**src/rtl/serial_bus_pkg.sv**
```systemverilog
// Shared definitions for both ends of the serial bus: FSM states, frame
// start marker, field encodings and the control-frame length helper.
package serial_bus_pkg;

    typedef enum logic [2:0] {
        IDLE,
        CTRL,
        WAIT_ACK,
        WRITE,
        READ,
        FINISH
    } bus_state_t;

    localparam logic [2:0] FRAME_START = 3'b111;

    localparam logic RW_WRITE  = 1'b1;
    localparam logic RW_READ   = 1'b0;
    localparam logic BURST_ON  = 1'b1;
    localparam logic BURST_OFF = 1'b0;

    // start(3) + slave id + rw(1) + burst(1) + address
    function automatic int ctrl_len(input int sid_w, input int addr_w);
        return 5 + sid_w + addr_w;
    endfunction

endpackage

```
**src/rtl/serial_bus_master_port_if.sv**
```systemverilog
// Serial bus wires between one master and the interconnect/slaves.
interface serial_bus_master_port_if;

    logic control;
    logic wD;
    logic valid;
    logic last;
    logic rD;
    logic ready;

    modport master (
        output control, wD, valid, last,
        input  rD, ready
    );

    modport slave (
        input  control, wD, valid, last,
        output rD, ready
    );

endinterface

```
**src/rtl/serial_bus_shifter.sv**
```systemverilog
// MSB-first shift register with parallel load and a count of bits shifted
// since the last load/clear. Used for the frame, write and read paths.
module serial_bus_shifter
    import serial_bus_pkg::*;
#(
    parameter int WIDTH = 8,
    parameter int CNT_W = $clog2(WIDTH + 1)
) (
    input  logic             clk,
    input  logic             rst,
    input  logic             clr,
    input  logic             load,
    input  logic [WIDTH-1:0] load_data,
    input  logic             shift,
    input  logic             sin,
    output logic [WIDTH-1:0] data,
    output logic [CNT_W-1:0] cnt
);

    // clear beats load beats shift; the new bit enters at the LSB
    always_ff @(posedge clk or posedge rst) begin
        if (rst) begin
            data <= '0;
            cnt  <= '0;
        end else if (clr) begin
            data <= '0;
            cnt  <= '0;
        end else if (load) begin
            data <= load_data;
            cnt  <= '0;
        end else if (shift) begin
            data <= {data[WIDTH-2:0], sin};
            cnt  <= cnt + 1'b1;
        end
    end

endmodule

```
**src/rtl/serial_bus_master_port.sv**
```systemverilog
// Serial bus master endpoint: takes a parallel host command, sends the control
// frame on `control`, then streams write words out on `wD` or collects read
// words from `rD`, pacing every data bit on the slave's `ready`.
module serial_bus_master_port
    import serial_bus_pkg::*;
#(
    parameter int DATA_WIDTH = 8,
    parameter int ADDR_WIDTH = 12,
    parameter int SID_WIDTH  = 3,
    parameter int LEN_WIDTH  = 4,
    parameter int TIMEOUT    = 255
) (
    input  logic                  clk,
    input  logic                  rst,
    input  logic                  cmd_valid,
    output logic                  cmd_ready,
    input  logic [SID_WIDTH-1:0]  cmd_slave_id,
    input  logic                  cmd_write,
    input  logic                  cmd_burst,
    input  logic [ADDR_WIDTH-1:0] cmd_addr,
    input  logic [LEN_WIDTH-1:0]  cmd_len,
    input  logic [DATA_WIDTH-1:0] wr_data,
    input  logic                  wr_valid,
    output logic                  wr_ready,
    output logic [DATA_WIDTH-1:0] rd_data,
    output logic                  rd_valid,
    output logic                  done,
    output logic                  error,
    serial_bus_master_port_if.master bus
);

    localparam int CTRL_LEN = ctrl_len(SID_WIDTH, ADDR_WIDTH);
    localparam int FCW      = $clog2(CTRL_LEN + 1);
    localparam int DCW      = $clog2(DATA_WIDTH + 1);
    localparam int TW       = $clog2(TIMEOUT + 1);

    localparam logic [FCW-1:0] FRAME_END  = FCW'(CTRL_LEN - 1);
    localparam logic [DCW-1:0] BIT_LAST   = DCW'(DATA_WIDTH - 1);
    localparam logic [DCW-1:0] BIT_PENULT = DCW'(DATA_WIDTH - 2);
    localparam logic [TW-1:0]  WAIT_END   = TW'(TIMEOUT - 1);

    bus_state_t state, state_nxt;

    logic [CTRL_LEN-1:0]   frame_q;
    logic [FCW-1:0]        frame_cnt;
    logic [DATA_WIDTH-1:0] wr_q, rd_q;
    logic [DCW-1:0]        wr_cnt, rd_cnt;

    logic                 rw_mode;
    logic                 wloaded, wloaded_nxt;
    logic [LEN_WIDTH-1:0] widx, widx_nxt;
    logic [LEN_WIDTH-1:0] last_idx, last_idx_nxt;
    logic [TW-1:0]        wcnt, wcnt_nxt;

    logic valid_r, last_r;
    logic valid_nxt, last_nxt, cmd_ready_nxt, wr_ready_nxt;
    logic rd_valid_nxt, done_nxt, error_nxt;
    logic [DATA_WIDTH-1:0] rd_data_nxt;

    logic frame_load, frame_shift, wr_load, wr_shift, rd_shift, rd_clr;

    // Only the MSB of the frame/write shifters and the low bits of the read
    // shifter leave this block; the rest is internal storage.
    logic unused_bits;
    assign unused_bits = ^{frame_q[CTRL_LEN-2:0], wr_q[DATA_WIDTH-2:0], rd_q[DATA_WIDTH-1]};

    serial_bus_shifter #(.WIDTH(CTRL_LEN), .CNT_W(FCW)) u_frame (
        .clk(clk), .rst(rst), .clr(1'b0),
        .load(frame_load),
        .load_data({FRAME_START, cmd_slave_id, cmd_write, cmd_burst, cmd_addr}),
        .shift(frame_shift), .sin(1'b0),
        .data(frame_q), .cnt(frame_cnt)
    );

    serial_bus_shifter #(.WIDTH(DATA_WIDTH), .CNT_W(DCW)) u_wr (
        .clk(clk), .rst(rst), .clr(1'b0),
        .load(wr_load), .load_data(wr_data),
        .shift(wr_shift), .sin(1'b0),
        .data(wr_q), .cnt(wr_cnt)
    );

    serial_bus_shifter #(.WIDTH(DATA_WIDTH), .CNT_W(DCW)) u_rd (
        .clk(clk), .rst(rst), .clr(rd_clr),
        .load(1'b0), .load_data('0),
        .shift(rd_shift), .sin(bus.rD),
        .data(rd_q), .cnt(rd_cnt)
    );

    // Shifters hold zeros outside their active phase, so the bus lines idle low.
    assign bus.control = frame_q[CTRL_LEN-1];
    assign bus.wD      = wr_q[DATA_WIDTH-1];
    assign bus.valid   = valid_r;
    assign bus.last    = last_r;

    // FSM state register
    always_ff @(posedge clk or posedge rst) begin
        if (rst) state <= IDLE;
        else     state <= state_nxt;
    end

    // Next state plus next values of every registered output
    always_comb begin
        state_nxt     = state;
        frame_load    = 1'b0;
        frame_shift   = 1'b0;
        wr_load       = 1'b0;
        wr_shift      = 1'b0;
        rd_shift      = 1'b0;
        rd_clr        = 1'b0;
        wloaded_nxt   = wloaded;
        widx_nxt      = widx;
        last_idx_nxt  = last_idx;
        wcnt_nxt      = wcnt;
        valid_nxt     = 1'b0;
        last_nxt      = last_r;
        cmd_ready_nxt = 1'b0;
        wr_ready_nxt  = 1'b0;
        rd_valid_nxt  = 1'b0;
        done_nxt      = 1'b0;
        error_nxt     = 1'b0;
        rd_data_nxt   = rd_data;

        unique case (state)
            IDLE: begin
                last_nxt = 1'b0;
                if (cmd_valid) begin
                    frame_load   = 1'b1;
                    last_idx_nxt = (cmd_burst == BURST_ON) ? cmd_len : '0;
                    widx_nxt     = '0;
                    valid_nxt    = 1'b1;
                    state_nxt    = CTRL;
                end else begin
                    cmd_ready_nxt = 1'b1;
                end
            end
            CTRL: begin
                frame_shift = 1'b1;
                valid_nxt   = 1'b1;
                if (frame_cnt == FRAME_END) begin
                    wcnt_nxt  = '0;
                    state_nxt = WAIT_ACK;
                end
            end
            WAIT_ACK: begin
                valid_nxt = 1'b1;
                if (bus.ready) begin
                    if (rw_mode == RW_READ) begin
                        rd_clr    = 1'b1;
                        state_nxt = READ;
                    end else begin
                        wloaded_nxt  = 1'b0;
                        wr_ready_nxt = 1'b1;
                        valid_nxt    = 1'b0;
                        state_nxt    = WRITE;
                    end
                end else if (wcnt == WAIT_END) begin
                    error_nxt     = 1'b1;
                    valid_nxt     = 1'b0;
                    cmd_ready_nxt = 1'b1;
                    state_nxt     = IDLE;
                end else begin
                    wcnt_nxt = wcnt + 1'b1;
                end
            end
            WRITE: begin
                if (!wloaded) begin
                    // stall with valid low until the host supplies a word
                    if (wr_valid && wr_ready) begin
                        wr_load     = 1'b1;
                        wloaded_nxt = 1'b1;
                        valid_nxt   = 1'b1;
                    end else begin
                        wr_ready_nxt = 1'b1;
                    end
                end else begin
                    valid_nxt = 1'b1;
                    if (bus.ready) begin
                        wr_shift = 1'b1;
                        if (wr_cnt == BIT_LAST) begin
                            wloaded_nxt = 1'b0;
                            valid_nxt   = 1'b0;
                            last_nxt    = 1'b0;
                            if (widx == last_idx) begin
                                done_nxt  = 1'b1;
                                state_nxt = FINISH;
                            end else begin
                                widx_nxt     = widx + 1'b1;
                                wr_ready_nxt = 1'b1;
                            end
                        end else if (wr_cnt == BIT_PENULT && widx == last_idx) begin
                            last_nxt = 1'b1;
                        end
                    end
                end
            end
            READ: begin
                valid_nxt = 1'b1;
                if (bus.ready) begin
                    if (rd_cnt == BIT_LAST) begin
                        // completed word goes straight to rd_data; shifter restarts
                        rd_clr       = 1'b1;
                        rd_data_nxt  = {rd_q[DATA_WIDTH-2:0], bus.rD};
                        rd_valid_nxt = 1'b1;
                        last_nxt     = 1'b0;
                        if (widx == last_idx) begin
                            valid_nxt = 1'b0;
                            done_nxt  = 1'b1;
                            state_nxt = FINISH;
                        end else begin
                            widx_nxt = widx + 1'b1;
                        end
                    end else begin
                        rd_shift = 1'b1;
                        if (rd_cnt == BIT_PENULT && widx == last_idx) last_nxt = 1'b1;
                    end
                end
            end
            FINISH: begin
                cmd_ready_nxt = 1'b1;
                state_nxt     = IDLE;
            end
            default: begin
                cmd_ready_nxt = 1'b1;
                state_nxt     = IDLE;
            end
        endcase
    end

    // Datapath counters and registered outputs
    always_ff @(posedge clk or posedge rst) begin
        if (rst) begin
            rw_mode   <= RW_READ;
            wloaded   <= 1'b0;
            widx      <= '0;
            last_idx  <= '0;
            wcnt      <= '0;
            valid_r   <= 1'b0;
            last_r    <= 1'b0;
            cmd_ready <= 1'b1;
            wr_ready  <= 1'b0;
            rd_valid  <= 1'b0;
            done      <= 1'b0;
            error     <= 1'b0;
            rd_data   <= '0;
        end else begin
            if (frame_load) rw_mode <= cmd_write;
            wloaded   <= wloaded_nxt;
            widx      <= widx_nxt;
            last_idx  <= last_idx_nxt;
            wcnt      <= wcnt_nxt;
            valid_r   <= valid_nxt;
            last_r    <= last_nxt;
            cmd_ready <= cmd_ready_nxt;
            wr_ready  <= wr_ready_nxt;
            rd_valid  <= rd_valid_nxt;
            done      <= done_nxt;
            error     <= error_nxt;
            rd_data   <= rd_data_nxt;
        end
    end

endmodule

```
**src/flat_wrapper.sv**
```systemverilog
// flat-port wrapper written by rule: the top's interface ports become plain ports
module serial_bus_master_port_flat import serial_bus_pkg::*;
#(
    parameter int DATA_WIDTH = 8,
    parameter int ADDR_WIDTH = 12,
    parameter int SID_WIDTH  = 3,
    parameter int LEN_WIDTH  = 4,
    parameter int TIMEOUT    = 255
)
  (clk, rst, cmd_valid, cmd_ready, cmd_slave_id, cmd_write, cmd_burst, cmd_addr, cmd_len, wr_data, wr_valid, wr_ready, rd_data, rd_valid, done, error, bus_control, bus_wD, bus_valid, bus_last, bus_rD, bus_ready);
  serial_bus_master_port_if bus_i ();
  input  logic clk;
  input  logic rst;
  input  logic cmd_valid;
  output logic cmd_ready;
  input  logic [SID_WIDTH-1:0] cmd_slave_id;
  input  logic cmd_write;
  input  logic cmd_burst;
  input  logic [ADDR_WIDTH-1:0] cmd_addr;
  input  logic [LEN_WIDTH-1:0] cmd_len;
  input  logic [DATA_WIDTH-1:0] wr_data;
  input  logic wr_valid;
  output logic wr_ready;
  output logic [DATA_WIDTH-1:0] rd_data;
  output logic rd_valid;
  output logic done;
  output logic error;
  output wire logic [$bits(bus_i.control)-1:0] bus_control;
  output wire logic [$bits(bus_i.wD)-1:0] bus_wD;
  output wire logic [$bits(bus_i.valid)-1:0] bus_valid;
  output wire logic [$bits(bus_i.last)-1:0] bus_last;
  input wire logic [$bits(bus_i.rD)-1:0] bus_rD;
  input wire logic [$bits(bus_i.ready)-1:0] bus_ready;
  assign bus_control = bus_i.control;
  assign bus_wD = bus_i.wD;
  assign bus_valid = bus_i.valid;
  assign bus_last = bus_i.last;
  assign bus_i.rD = bus_rD;
  assign bus_i.ready = bus_ready;
  serial_bus_master_port #(.DATA_WIDTH(DATA_WIDTH), .ADDR_WIDTH(ADDR_WIDTH), .SID_WIDTH(SID_WIDTH), .LEN_WIDTH(LEN_WIDTH), .TIMEOUT(TIMEOUT)) u_core (.clk(clk), .rst(rst), .cmd_valid(cmd_valid), .cmd_ready(cmd_ready), .cmd_slave_id(cmd_slave_id), .cmd_write(cmd_write), .cmd_burst(cmd_burst), .cmd_addr(cmd_addr), .cmd_len(cmd_len), .wr_data(wr_data), .wr_valid(wr_valid), .wr_ready(wr_ready), .rd_data(rd_data), .rd_valid(rd_valid), .done(done), .error(error), .bus(bus_i));
endmodule
```
**config.mk**
```make
export PLATFORM = asap7
export DESIGN_NAME = serial_bus_master_port_flat
export DESIGN_NICKNAME = d
export VERILOG_FILES = /design/src/rtl/serial_bus_pkg.sv /design/src/rtl/serial_bus_master_port_if.sv /design/src/rtl/serial_bus_shifter.sv /design/src/rtl/serial_bus_master_port.sv /design/src/flat_wrapper.sv
export SDC_FILE = /design/constraint.sdc
export NUM_CORES = 1
export LEC_CHECK = 0
export BUFFER_PORTS_ARGS = -buffer_cell BUFx3_ASAP7_75t_R
export CORE_ASPECT_RATIO = 0.9
export CORE_UTILIZATION = 64
export CORNER = TC
export DETAILED_ROUTE_END_ITERATION = 8
export MAX_ROUTING_LAYER = M5
export PLACE_DENSITY_LB_ADDON = 0.3
export SLEW_MARGIN = 20
export SYNTH_ARGS = -nofsm -noshare
export SYNTH_HDL_FRONTEND = slang
export SYNTH_SLANG_ARGS = --single-unit
```
**constraint.sdc**
```tcl
# times in ps, capacitances in fF
create_clock -name clk -period 815 [get_ports clk]
set_clock_uncertainty 20 [all_clocks]
set_input_delay 81.5 -clock clk [delete_from_list [all_inputs] [get_ports clk]]
set_output_delay 81.5 -clock clk [all_outputs]
set_load 5 [all_outputs]
```
======== Word-level counts from Yosys, hierarchy flattened ========
Cells that the tools add are included.
Widths: inputs -> output; s select.
storage, ports and cells
  register bits after elaboration ......... 84
  bits in latches ......................... 0
  RAM bits ................................ 0
  ROM bits ................................ 0
  input port bits ......................... 35
  output and inout port bits .............. 17
  logic and storage cells ................. 162
  memories kept ........................... 0
operators by class
  add/subtract/negate cells ............... 5
  multiply operators ...................... 0
  divide/modulo/power cells ............... 0
  order comparisons ....................... 0
  eq/ne operators ......................... 25
  shifts and indexed selects .............. 0
  mux-type cells .......................... 94
  bitwise operators ....................... 0
  reduce and logical (&&, ||, !) cells .... 18
operators by type and width
  operator             count
  $mux 1               50
  $mux 4               12
  $mux 20              2
  $mux 8               5
  $mux 3               11
  $eq 4x3->1 const B   4
  $pmux 8 s2           1
  $pmux 3 s5           1
  $mux 7               2
  $add 4x1->4 const B  3
  $ne 2x2->1 const B   6
  $pmux 4 s3           1
  $mux 5               2
  $ne 2x1->1 const B   5
  $reduce_bool 2->1    5
  $add 8x1->8 const B  1
  $eq 8x8->1 const B   1
  $pmux 1 s2           4
  $reduce_and 8->1     1
  $reduce_and 7->1     1
  $eq 3x2->1 const B   2
  $ne 3x1->1 const B   2
  $pmux 1 s3           2
  $reduce_and 3->1     2
  14 further kinds     16

======== Logic depth before layout (Yosys ltp) ========
  word-level depth ........................ 7
  gate-level depth with buffers ........... 8
  mapped depth without buffers ............ 5

======== By module ========
A second synthesis with hierarchy kept.
unflattened totals
  cells, all modules ...................... 550
  area, all modules ....................... 74.241 µm²
by module, submodules not included
  module                                instances  cells each  area each (µm²)  sequential area each (µm²)
  serial_bus_master_port                1          244         32.091           13.647
  serial_bus_shifter (u_core.u_frame)   1          164         22.176           9.477
  serial_bus_shifter (u_core.u_rd ...)  2          71          9.987            4.549

======== Worst setup path before layout ========
OpenSTA, ideal clock, no wires.
  path type ............................... reg-to-reg
  start ................................... register u_core.state[0]
  end ..................................... register u_core.u_wr.data[7]
  library setup time ...................... 23.5 ps
  data arrival time ....................... 250.0 ps
  data required time ...................... 771.5 ps
  path slack .............................. 521.5 ps
  stages on the path, launching flop included .. 8
  path buffers ............................ 2
  period minus slack after synthesis ...... 293.5 ps
  path through ............................ DFFASRHQNx1 INVx1 AND3x1 BUFx4f NAND2x1 BUFx2 OA211x2 AOI21x1
between the ends
  longest elaborated chain between the ends .. 3
  elaborated cells between the ends (all ways) .. 5
  classes of those cells .................. eq/ne: 1; mux: 3; reduce/logical: 1
ends and longest elaborated chain
  item                                                line                           text
  from (decl)                                         serial_bus_master_port.sv:42   bus_state_t state, state_nxt;
  from (signal assigned)                              serial_bus_master_port.sv:98   else state <= state_nxt;
  $eq 3x2->1 *                                        serial_bus_master_port.sv:123  unique case (state)
  $mux 1                                              serial_bus_master_port.sv:123
  $mux 8 / $reduce_bool 2->1 (equally long branches)  -
  to (signal assigned)                                serial_bus_shifter.sv:29       data <= load_data;
  to (signal assigned)                                serial_bus_shifter.sv:32       data <= {data[WIDTH-2:0], sin};
  to (decl)                                           serial_bus_shifter.sv:16       output logic [WIDTH-1:0] data,
Mark *: on every way between the ends. The rest lies on a longest branch, timed or not.
A chain may end at the register's enable or synchronous reset.

======== Final worst setup path ========
  start ................................... register u_core.state[0]
  end ..................................... register u_core.u_wr.cnt[3]
between the ends
  longest elaborated chain between the ends .. 3
  elaborated cells between the ends (all ways) .. 5
  classes of those cells .................. eq/ne: 1; mux: 3; reduce/logical: 1
ends and longest elaborated chain
  item                                                line                           text
  $eq 3x2->1 *                                        serial_bus_master_port.sv:123
  $mux 1                                              serial_bus_master_port.sv:123
  $mux 4 / $reduce_bool 2->1 (equally long branches)  -
  to (signal assigned)                                serial_bus_shifter.sv:33       cnt <= cnt + 1'b1;
  to (decl)                                           serial_bus_shifter.sv:17       output logic [CNT_W-1:0] cnt
Marked as above.

==> impl_metrics.py <==
metrics = {
    "run_status": {
        "run_status": "finished, final reports clean",
    },
    "finish": {
        "final_cell_count_no_fill": 657,
        "final_util_pct": 76.0,
        "fin_area_sq_um": 76.8,
        "fin_nets": 617,
        "drive_above_1_share_pct": 25.7,
        "area_delta_synth_final_pct": 15.8,
        "diodes": 0,
        "fill_cells": 535,
    },
    "detailed_routing": {
        "ant_nets": 0,
        "dr.pass1.iters": 4,
        "vias_per_cell": 7.02,
        "post_drt_wl_per_cell_um": 1.70,
        "wirelength_um": 1120,
        "drc_errors": 0,
        "first_iter_violations": 129,
        "num_vias": 4615,
    },
    "critical_path": {
        "r2r_setup_slack_ps": 384,
        "worstPathRequired_ps": 841,
        "slowest_delay_ps": 105,
        "path_cells": "INVx1, AND3x1, OAI21x1, OAI21x1, AND3x1",
        "path_class": "reg -> reg",
        "critical_path.max_fanout": 21,
        "worstSetupEndpointType": "flip-flop",
        "cp_data_arrival_time_ps": 457,
        "crit_buf_inv": 1,
        "cp_top_family": "simple AND/OR/NAND/NOR gates",
        "start_kind": "flip-flop",
        "cp_slowest_cell": "DFFASRHQNx1",
    },
    "synth": {
        "yosys.area.top_type": "DFFASRHQNx1",
        "synth-compound-area-share_pct": 23.2,
        "seq_area_frac_synth_pct": 48.0,
        "ys_ff_latch": 84,
        "netlist_area_sq_um": 66.3,
        "synth_common_cells": "DFFASRHQNx1 (84), INVx1 (72), AO21x1 (42)",
        "synth_comb_area_leader": "compound AO/OA/AOI/OAI gates",
        "synth_top_area_share_pct": 48.0,
        "yosysMostFrequentCell": "DFFASRHQNx1",
        "netlist_top_cells_area": "DFFASRHQNx1 (48%), AO21x1 (5.5%), INVx1 (4.8%)",
        "synthXorXnorAreaFrac_pct": 1.96,
        "synth.distinct_cells": 41,
        "synthArstFlopShare_pct": 100,
        "synth_fa_ha_area_share_pct": 0,
        "yosys.area_share.simple_pct": 18.6,
        "synth_ff_type": "DFFASRHQNx1",
        "avgSynthCellArea_sq_um": 0.145,
        "yosysWarnings": 1,
        "synthCells": 457,
    },
    "clocking": {
        "cts_setup_buffers": 0,
        "cts_tree": "built",
        "cts_htree_levels": 3,
        "clock_latency_ps": 65,
        "clockRootBuffer": "BUFx4",
        "cts_made_buffers": 9,
        "clockBufferDepth": 2,
        "cts_sinks": 84,
        "clk_transition_reported_paths_ps": 28,
    },
    "timing": {
        "finalMaxSlewViolations": 0,
        "setup_violations": 0,
        "max_freq_mhz": 2320,
        "finalCritPeriodShare_pct": 52.9,
        "worst_slew_pin_slew_ps": 180,
        "slew-limit-headroom_pct": 43.7,
        "rsz0062_at_grt": "no",
        "setup_ws_ps": 384,
        "hold_violations": 0,
        "fin_tns_setup_ps": 0,
        "min_period_ps": 431,
    },
    "die": {
        "start_util_pct": 65.6,
        "core_region_area_sq_um": 101,
        "io_pins": 52,
        "fp.dieH_um": 11.7,
        "design.die.area_sq_um": 148,
        "fp-row-count": 35,
        "dieWidth_um": 12.7,
    },
    "job": {
        "drv_cap": 0,
    },
    "pwr": {
        "leakagePower_nw": 52.2,
        "ir_drop_uv": 3090,
        "p_per_area_nw_per_um2": 7340,
    },
    "place": {
        "hpwl_um": 784,
        "postPlaceCellArea_sq_um": 74.4,
        "place_congestion": 0.605,
        "io_buffers": 51,
        "preCtsSetupSlack_ps": 394,
        "place_inst": 638,
    },
    "grt": {
        "grt_pass1_vias": 4252,
        "grt_max_degree": 84,
        "grt-ovfl-total": 0,
        "grt.total_usage_pct": 12.3,
        "grt_pass1_wl_um": 1900,
    },
    "hold_path": {
        "hp-class": "in -> async",
    },
}
[cell families after synthesis]
logic type / after synthesis
buffers and inverters: 98
AOI/OAI and AO/OA: 138
DFF: 84
other: 1
and+or+nand+nor: 128
xor gates and xnor gates: 8
[where the power goes]
part           switching [mW]  internal [mW]
logic                   0.137          0.131
clock network          0.0453         0.0282
registers              0.0487          0.174
[final cells by class]
class                           instances  area, sq um  area share, %
Clock buffer                           10         1.09           1.42
Clock inverter                          6        0.583          0.759
Inverter                               73         3.22           4.20
Multi-Input combinational cell        274         29.0           37.7
Sequential cell                        84         31.8           41.5
Tap cell                               70         2.04           2.66
Tie cell                               84         3.67           4.78
Timing Repair Buffer                   56         5.35           6.97
[flip-flops by register name, summed over array words and instances, names as in the netlist, 5 cells and up]
| signal | flops |
|---|---|
| u_core.rd_data | 8 |
| u_core.u_frame.cnt | 5 |
| u_core.u_frame.data | 20 |
| u_core.u_rd.data | 7 |
| u_core.u_wr.data | 8 |
| u_core.wcnt | 8 |
[timing repair]
action,in CTS,in global routing
hold endpoints to repair,1,0
gates resized for setup,0,0
hold buffers,1,0
[routing by layer]
metal / routed length (um) / vias up / global-route usage (%)
M7: 0 / - / -
M3: 569 / 301 / 19.9
M1: - / 1740 / -
M5: 31 / 0 / 2.62
M4: 116 / 45 / 2.11
M6: 0 / 0 / -
M2: 401 / 2529 / 21.7
[metrics by stage]
stage / power (mW) / hold slack, ps
floorplan: 0.465 / 35.9
global placement: 0.484 / 38.2
detailed placement: 0.490 / 39.3
CTS: 0.562 / 3.13
global route: 0.584 / 0.324
finish: 0.564 / 2.61
[final timing paths]
check                                           startpoint                            endpoint  cells after the start
min                                                    rst          u_core.cmd_ready$_DFF_PP1_                      3
max in group asynchronous                              rst          u_core.widx[0]$_DFFE_PP0P_                      5
max                            u_core.state[0]$_DFFE_PP0P_      u_core.u_wr.cnt[3]$_DFFE_PP0P_                      5
max reg2reg                    u_core.state[0]$_DFFE_PP0P_      u_core.u_wr.cnt[3]$_DFFE_PP0P_                      5
min reg2reg                u_core.u_wr.data[7]$_DFFE_PP0P_     u_core.u_wr.data[7]$_DFFE_PP0P_                      1
min in group clk                               cmd_addr[6]  u_core.u_frame.data[6]$_DFFE_PP0P_                      2
[tightest hold or removal path, delay by kind of cell]
| kind | cells | cell delay, ps |
|---|---|---|
| buffers and inverters | 3 | 38 |
[cells in the final DEF (no fill, tap or decap), types with 2 or more instances in the layout]
master	count
NAND3x1	2
AND2x2	5
AO32x1	4
NAND2x1	36
OA31x2	3
OAI22x1	7
OA211x2	27
INVx4	3
AND3x1	20
BUFx16f	2
NOR3x1	4
INVx2	2
OAI21x1	9
OR4x1	9
OR5x1	4
AND4x1	10
AO21x1	42
XNOR2x2	6
OR3x1	14
AO221x1	2
AOI22x1	3
INVx5	2
AND5x1	4
AOI21x1	15
OR2x2	7
OA21x2	22
INVx1	71
BUFx3	53
TIEHIx1	84
DFFASRHQNx1	84
NOR2x1	9
BUFx4	9
No activity file was read; power rests on OpenSTA's default activity.
